`src/rtl/turn_score_ctrl.sv`:
```
// Shot/turn rules engine: tracks pockets and cue contact per shot, scores, fouls and game end.
// Optional FOUL_PENALTY_EN: a foul costs the shooter 1 point and awards the opponent 1 point.
`timescale 1ns/1ps
module turn_score_ctrl #(
  parameter int NUM_BALLS      = 6,
  parameter int SCORE_W        = 4,
  parameter int SETTLE_FRAMES  = 8,
  parameter int TIMEOUT_FRAMES = 255
) (
  input  logic                 clk,
  input  logic                 resetN,
  input  logic                 startOfFrame,
  input  logic                 shot_fire,
  input  logic                 balls_moving,
  input  logic [NUM_BALLS:0]   ballhole_collide,
  input  logic [NUM_BALLS:0]   balls_collide,
  output logic                 shot_enable,
  output logic                 current_player,
  output logic [SCORE_W-1:0]   score_p0,
  output logic [SCORE_W-1:0]   score_p1,
  output logic                 foul,
  output logic                 cue_respawn,
  output logic                 game_over,
  output logic [1:0]           winner
);

  localparam int CNT_W = $clog2(NUM_BALLS + 1);
  localparam logic [SCORE_W-1:0] SCORE_MAX   = '1;
  localparam logic [7:0]         TIMEOUT_LIM = 8'(TIMEOUT_FRAMES);
  localparam logic [7:0]         SETTLE_LIM  = 8'(SETTLE_FRAMES);

  typedef enum logic [2:0] {
    ST_AIM,
    ST_SHOT,
    ST_SETTLE,
    ST_EVAL,
    ST_DONE
  } state_t;

  state_t                state_q;
  logic [NUM_BALLS:0]    pocket_mask_q;
  logic [NUM_BALLS:0]    pocket_mask_d;
  logic                  cue_contact_q;
  logic                  cue_contact_d;
  logic [NUM_BALLS:1]    total_pocketed_q;
  logic [NUM_BALLS:1]    total_pocketed_d;
  logic [7:0]            frame_cnt_q;
  logic [7:0]            frame_cnt_d;
  logic [7:0]            settle_cnt_q;
  logic [7:0]            settle_cnt_d;
  logic                  shot_enable_q;
  logic                  current_player_q;
  logic [SCORE_W-1:0]    score_p0_q;
  logic [SCORE_W-1:0]    score_p0_d;
  logic [SCORE_W-1:0]    score_p1_q;
  logic [SCORE_W-1:0]    score_p1_d;
  logic                  foul_q;
  logic                  cue_respawn_q;
  logic                  game_over_q;
  logic [1:0]            winner_q;
  logic [1:0]            winner_d;

  logic [CNT_W-1:0]      pot_cnt;
  logic                  foul_f;
  logic                  timeout_hit;
  logic                  all_pocketed;
  logic [SCORE_W-1:0]    cur_score;
  logic [SCORE_W-1:0]    opp_score;
  logic [SCORE_W:0]      cur_sum;
  logic [SCORE_W-1:0]    cur_sat;
  logic [SCORE_W-1:0]    cur_new;
  logic [SCORE_W-1:0]    opp_new;

  // Accumulation terms; the same-cycle pulse is folded in even when the state changes.
  always_comb begin
    pocket_mask_d = pocket_mask_q | ballhole_collide;
    cue_contact_d = cue_contact_q | (balls_collide[0] & (|balls_collide[NUM_BALLS:1]));
    frame_cnt_d   = frame_cnt_q + 8'd1;
    settle_cnt_d  = settle_cnt_q + 8'd1;
    timeout_hit   = startOfFrame && (frame_cnt_d == TIMEOUT_LIM);
  end

  always_comb begin
    pot_cnt = '0;
    for (int i = 1; i <= NUM_BALLS; i++) begin
      pot_cnt = pot_cnt + CNT_W'(pocket_mask_q[i]);
    end
  end

  // Evaluation of the finished shot, consumed only in ST_EVAL.
  always_comb begin
    foul_f           = pocket_mask_q[0] | ~cue_contact_q;
    total_pocketed_d = total_pocketed_q | pocket_mask_q[NUM_BALLS:1];
    all_pocketed     = &total_pocketed_d;
    cur_score        = current_player_q ? score_p1_q : score_p0_q;
    opp_score        = current_player_q ? score_p0_q : score_p1_q;
    cur_sum          = {1'b0, cur_score} + (SCORE_W + 1)'(pot_cnt);
    cur_sat          = cur_sum[SCORE_W] ? SCORE_MAX : cur_sum[SCORE_W-1:0];
`ifdef FOUL_PENALTY_EN
    if (foul_f) begin
      cur_new = (cur_sat == '0) ? '0 : cur_sat - 1'b1;
      opp_new = (opp_score == SCORE_MAX) ? SCORE_MAX : opp_score + 1'b1;
    end else begin
      cur_new = cur_sat;
      opp_new = opp_score;
    end
`else
    cur_new = cur_sat;
    opp_new = opp_score;
`endif
    score_p0_d = current_player_q ? opp_new : cur_new;
    score_p1_d = current_player_q ? cur_new : opp_new;
    if (score_p0_d > score_p1_d) begin
      winner_d = 2'b01;
    end else if (score_p1_d > score_p0_d) begin
      winner_d = 2'b10;
    end else begin
      winner_d = 2'b11;
    end
  end

  always_ff @(posedge clk) begin
    if (resetN) begin
      state_q          <= ST_AIM;
      pocket_mask_q    <= '0;
      cue_contact_q    <= 1'b0;
      total_pocketed_q <= '0;
      frame_cnt_q      <= '0;
      settle_cnt_q     <= '0;
      shot_enable_q    <= 1'b1;
      current_player_q <= 1'b0;
      score_p0_q       <= '0;
      score_p1_q       <= '0;
      foul_q           <= 1'b0;
      cue_respawn_q    <= 1'b0;
      game_over_q      <= 1'b0;
      winner_q         <= 2'b00;
    end else begin
      foul_q        <= 1'b0;
      cue_respawn_q <= 1'b0;
      unique case (state_q)
        ST_AIM: begin
          if (shot_fire) begin
            state_q       <= ST_SHOT;
            shot_enable_q <= 1'b0;
            pocket_mask_q <= '0;
            cue_contact_q <= 1'b0;
            frame_cnt_q   <= '0;
            settle_cnt_q  <= '0;
          end
        end
        ST_SHOT: begin
          pocket_mask_q <= pocket_mask_d;
          cue_contact_q <= cue_contact_d;
          if (startOfFrame) begin
            frame_cnt_q <= frame_cnt_d;
            if (timeout_hit) begin
              state_q <= ST_EVAL;
            end else if (!balls_moving) begin
              settle_cnt_q <= 8'd1;
              state_q      <= (SETTLE_LIM <= 8'd1) ? ST_EVAL : ST_SETTLE;
            end
          end
        end
        ST_SETTLE: begin
          pocket_mask_q <= pocket_mask_d;
          cue_contact_q <= cue_contact_d;
          if (startOfFrame) begin
            frame_cnt_q <= frame_cnt_d;
          end
          // Any motion restarts the settle window, but the shot timeout keeps running.
          if (timeout_hit) begin
            state_q <= ST_EVAL;
          end else if (balls_moving) begin
            state_q      <= ST_SHOT;
            settle_cnt_q <= '0;
          end else if (startOfFrame) begin
            settle_cnt_q <= settle_cnt_d;
            if (settle_cnt_d == SETTLE_LIM) begin
              state_q <= ST_EVAL;
            end
          end
        end
        ST_EVAL: begin
          score_p0_q       <= score_p0_d;
          score_p1_q       <= score_p1_d;
          foul_q           <= foul_f;
          cue_respawn_q    <= pocket_mask_q[0];
          total_pocketed_q <= total_pocketed_d;
          if (foul_f || (pot_cnt == '0)) begin
            current_player_q <= ~current_player_q;
          end
          if (all_pocketed) begin
            state_q     <= ST_DONE;
            game_over_q <= 1'b1;
            winner_q    <= winner_d;
          end else begin
            state_q       <= ST_AIM;
            shot_enable_q <= 1'b1;
          end
        end
        ST_DONE: begin
          game_over_q   <= 1'b1;
          shot_enable_q <= 1'b0;
        end
        default: begin
          state_q <= ST_AIM;
        end
      endcase
    end
  end

  assign shot_enable    = shot_enable_q;
  assign current_player = current_player_q;
  assign score_p0       = score_p0_q;
  assign score_p1       = score_p1_q;
  assign foul           = foul_q;
  assign cue_respawn    = cue_respawn_q;
  assign game_over      = game_over_q;
  assign winner         = winner_q;

endmodule

```
`config.mk`:
```
export PLATFORM = ihp-sg13g2
export DESIGN_NAME = turn_score_ctrl
export DESIGN_NICKNAME = d
export VERILOG_FILES = /design/src/rtl/turn_score_ctrl.sv
export SDC_FILE = /design/constraint.sdc
export NUM_CORES = 1
export LEC_CHECK = 0
export BUFFER_PORTS_ARGS = -buffer_cell sg13g2_buf_2
export CORE_AREA = 20 20 128 131
export CTS_BUF_LIST = sg13g2_buf_8 sg13g2_buf_16
export CTS_CLUSTER_DIAMETER = 30
export DETAILED_ROUTE_END_ITERATION = 6
export DIE_AREA = 0 0 148 151
export GPL_ROUTABILITY_DRIVEN = 0
export PLACE_DENSITY = 0.76
export SYNTH_ARGS = -nofsm -noshare
export SYNTH_HDL_FRONTEND = slang
export SYNTH_SLANG_ARGS = --single-unit
```
`constraint.sdc`:
```
create_clock -name clk -period 5.9 [get_ports clk]
set_input_delay 0.295 -clock clk [delete_from_list [all_inputs] [get_ports clk]]
set_output_delay 0.295 -clock clk [all_outputs]
set_load 0.01 [all_outputs]
```
==> impl_metrics.py <==
metrics = {
    "pwr": {
        "p_clk_share_pct": 18.2,
        "swShare_pct": 30.8,
        "p_int_uw": 736,
        "p_comb_share_pct": 34.1,
        "p_seq_share_pct": 47.7,
        "power.density_mw_per_mm2": 153,
        "ir_drop_uv": 1390,
        "switching_power_uw": 327,
        "power.leakage_uw": 0.302,
    },
    "setup_path": {
        "r2r.worst_path.cells": 12,
        "max_stage_delay_ns": 0.38,
        "reg2reg_from": "pocket_mask_q[5]",
        "path_cells": "buf_1 -> o21ai_1 -> a21oi_1 -> nor2b_1 -> nand3_1 -> o21ai_1 -> inv_1 -> nand2_2 -> mux2_1 -> nor4_1 -> a21o_1 -> a21o_1",
        "regToRegSetupSlack_ns": 3.44,
        "critPathCaptureType": "flip-flop",
        "critPathArrivalTime_ns": 2.52,
        "crit_fanout": 8,
        "r2r-end": "winner[0]",
        "worstSetupStartpointType": "flip-flop",
        "required_ns": 5.96,
        "crit_slowest_cell": "o21ai_1",
        "critical_path_class": "flip-flop to flip-flop",
    },
    "worst_hold_path": {
        "hold_end": "cue_respawn",
        "min_path_type": "flip-flop to flip-flop",
        "min_from": "pocket_mask_q[0]",
        "hold_depth": 1,
    },
    "cts": {
        "holdBufCountCts": 0,
        "post_cts_resized": 0,
        "clock_latency_ns": 0.18,
        "clock-sinks": 48,
        "clock_path_buffers": 2,
        "h-tree-depth": 3,
        "tritoncts": "built",
        "post-cts-setup-buffer-count": 0,
        "path_clk_slew_ns": 0.03,
        "cts_root_buffer": "buf_8",
        "numCtsBuffers": 9,
    },
    "final_layout": {
        "multiInputGateArea_mm2": 0.00339,
        "fin_nets": 563,
        "nFillCells": 651,
        "drive_gt1_share_pct": 9.23,
        "final_common_cell": "nor2_1",
        "fin_util_pct": 61.0,
        "n_antenna_cell": 0,
        "final_cell_mix": "nor2_1 (65), a21oi_1 (48), dfrbpq_1 (48), tiehi (48), o21ai_1 (38)",
        "seq_area_mm2": 0.00235,
        "syn_to_final_growth_pct": 11.7,
        "instances_no_fill": 542,
    },
    "route": {
        "post-route-drc-count": 0,
        "routed_wl_um": 11700,
        "vias": 3365,
        "drt_iter0_markers": 239,
        "drt_pass1_iterations": 4,
        "ant_nets": 0,
        "vias_per_cell": 6.21,
        "wl_per_cell_um": 21.6,
    },
    "timing": {
        "fin_ws_ns": 3.44,
        "drv_slew": 0,
        "tightest_slew_ns": 0.358,
        "layout_worst_path_cycle_share_pct": 41.6,
        "tns_ns": 0,
        "worst_clock_skew_ns": 0.00463,
        "hold_violations": 0,
        "finalCriticalPeriod_ns": 2.46,
        "rsz0062_at_grt": "false",
        "drv_fanout": 0,
        "relSlewSlack_pct": 85.7,
        "setup_viol": 0,
        "fmax_mhz": 407,
        "whs_ns": 0.282,
    },
    "global_routing": {
        "grt_max_degree": 9,
        "gr-usage-metal4_pct": 0.343,
        "grt_use_metal3_pct": 10.1,
        "grt_pass1_wl_um": 19100,
        "grt.busiest_layer": "Metal2",
        "grt.metal2_usage_pct": 20.8,
        "grt_antenna_before_repair": 0,
        "gr-usage-all-layers_pct": 7.43,
        "grt_overflow": 0,
        "grt_pass1_vias": 3175,
    },
    "floorplan": {
        "die_w_um": 148,
        "row_count": 28,
        "ios": 34,
        "taps": 0,
        "fp.dieH_um": 151,
        "core_mm2": 0.0114,
        "floorplan.initialDensity_pct": 54.6,
        "die_area_mm2": 0.0223,
    },
    "logic_synthesis": {
        "synth.cell_area_mm2": 0.00621,
        "ys_types": 34,
        "avgSynthCellArea_um2": 13.3,
        "yosysWarnings": 1,
        "seq_area_frac_synth_pct": 37.9,
        "synth_seq_cells": 48,
        "netlist_instances": 466,
    },
    "outcome": {
        "outcome": "finished clean",
    },
    "placed_design": {
        "dp_hpwl_um": 9180,
        "numPortBuffers": 33,
        "place_ws_ns": 3.54,
        "dp_cells": 533,
    },
    "run": {
        "drv_cap": 0,
    },
}
-- metal layers --
metal | up-vias | share of wire (%) | wire length, µm
Metal3 | 127 | 40 | 4720
Metal5 | - | 0 | 0
Metal4 | 0 | 6.2 | 731
Metal2 | 1493 | 53 | 6260
Metal1 | 1745 | - | -
-- how the worst max path moves through the flow --
stage	slack, ns	start	end
floorplan	4.05	pocket_mask_q[5]	winner[0]
global placement	3.70	pocket_mask_q[5]	winner[0]
detailed placement	3.54	pocket_mask_q[5]	winner[1]
CTS	3.52	pocket_mask_q[5]	winner[0]
global route	3.25	pocket_mask_q[5]	winner[0]
finish	3.44	pocket_mask_q[5]	winner[0]
-- registers in the layout, indices dropped and copies added, names as in the netlist --
register / count
frame_cnt_q: 8
settle_cnt_q: 8
pocket_mask_q: 7
total_pocketed_q: 6
score_p0: 4
score_p1: 4
state_q: 3
winner: 2
cue_contact_q: 1
cue_respawn: 1
current_player: 1
foul: 1
game_over: 1
shot_enable: 1
-- kinds of logic (layout without fill, tap and decap cells) --
family / count (synthesis) / after routing / synth area share (%)
other: 1 / 48 / 0.117
muxes: 4 / 4 / 1.17
and+or+nand+nor: 221 / 221 / 32.0
DFF: 48 / 48 / 37.9
AOI/OAI and AO/OA: 113 / 113 / 18.2
buffers and inverters: 65 / 94 / 7.39
xor gates and xnor gates: 14 / 14 / 3.27
-- area by class of cell --
| cell class | instances | share of cell area (%) |
|---|---|---|
| clock buffers | 9 | 3.06 |
| inverters | 24 | 1.88 |
| multi-input cells | 352 | 48.9 |
| flip-flops and latches | 48 | 33.9 |
| tie cells | 48 | 5.02 |
| repair buffers | 61 | 7.25 |
-- cell usage after synthesis (all sizes together) --
cell type,count,area [µm²]
buf,41,328
or2,7,63.5
a22oi,8,86.8
a21o,8,102
or4,4,58.1
nand2,34,254
nand2b,6,59.9
and3,8,102
and4,2,29.0
or3,3,38.1
nor2b,15,136
nor4,6,76.2
nor3,24,232
dfrbpq,48,2350
o21ai,38,345
nand3,22,200
a21oi,50,464
xnor2,9,131
and2,10,90.7
nor2,65,472
xor2,5,72.6
a221oi,9,131
nand3b,7,88.9
tiehi,1,7.26
mux2,4,72.6
inv,24,131
nand4,8,87.1
-- critical path: cells and delay by family (launching register included) --
kind | cells | cell delay, ns
muxes | 1 | 0.19
DFF | 1 | 0.22
and+or+nand+nor | 4 | 0.67
AOI/OAI and AO/OA | 5 | 0.96
buffers and inverters | 2 | 0.30
-- through the flow --
step	total power [µW]	cell area [µm²]
5_1_grt	1120	6940
3_5_place_dp	866	6720
4_1_cts	1060	6940
6_report	1060	6940
2_1_floorplan	795	6550
3_3_place_gp	861	6720
-- power by group through the flow --
stage	Combinational, µW	Clock, µW	Sequential, µW
floorplan	295	0	501
global placement	352	0	510
detailed placement	355	0	511
CTS	357	199	507
global route	399	212	511
finish	363	193	507
Note: power is estimated with default switching activity, not from simulation.
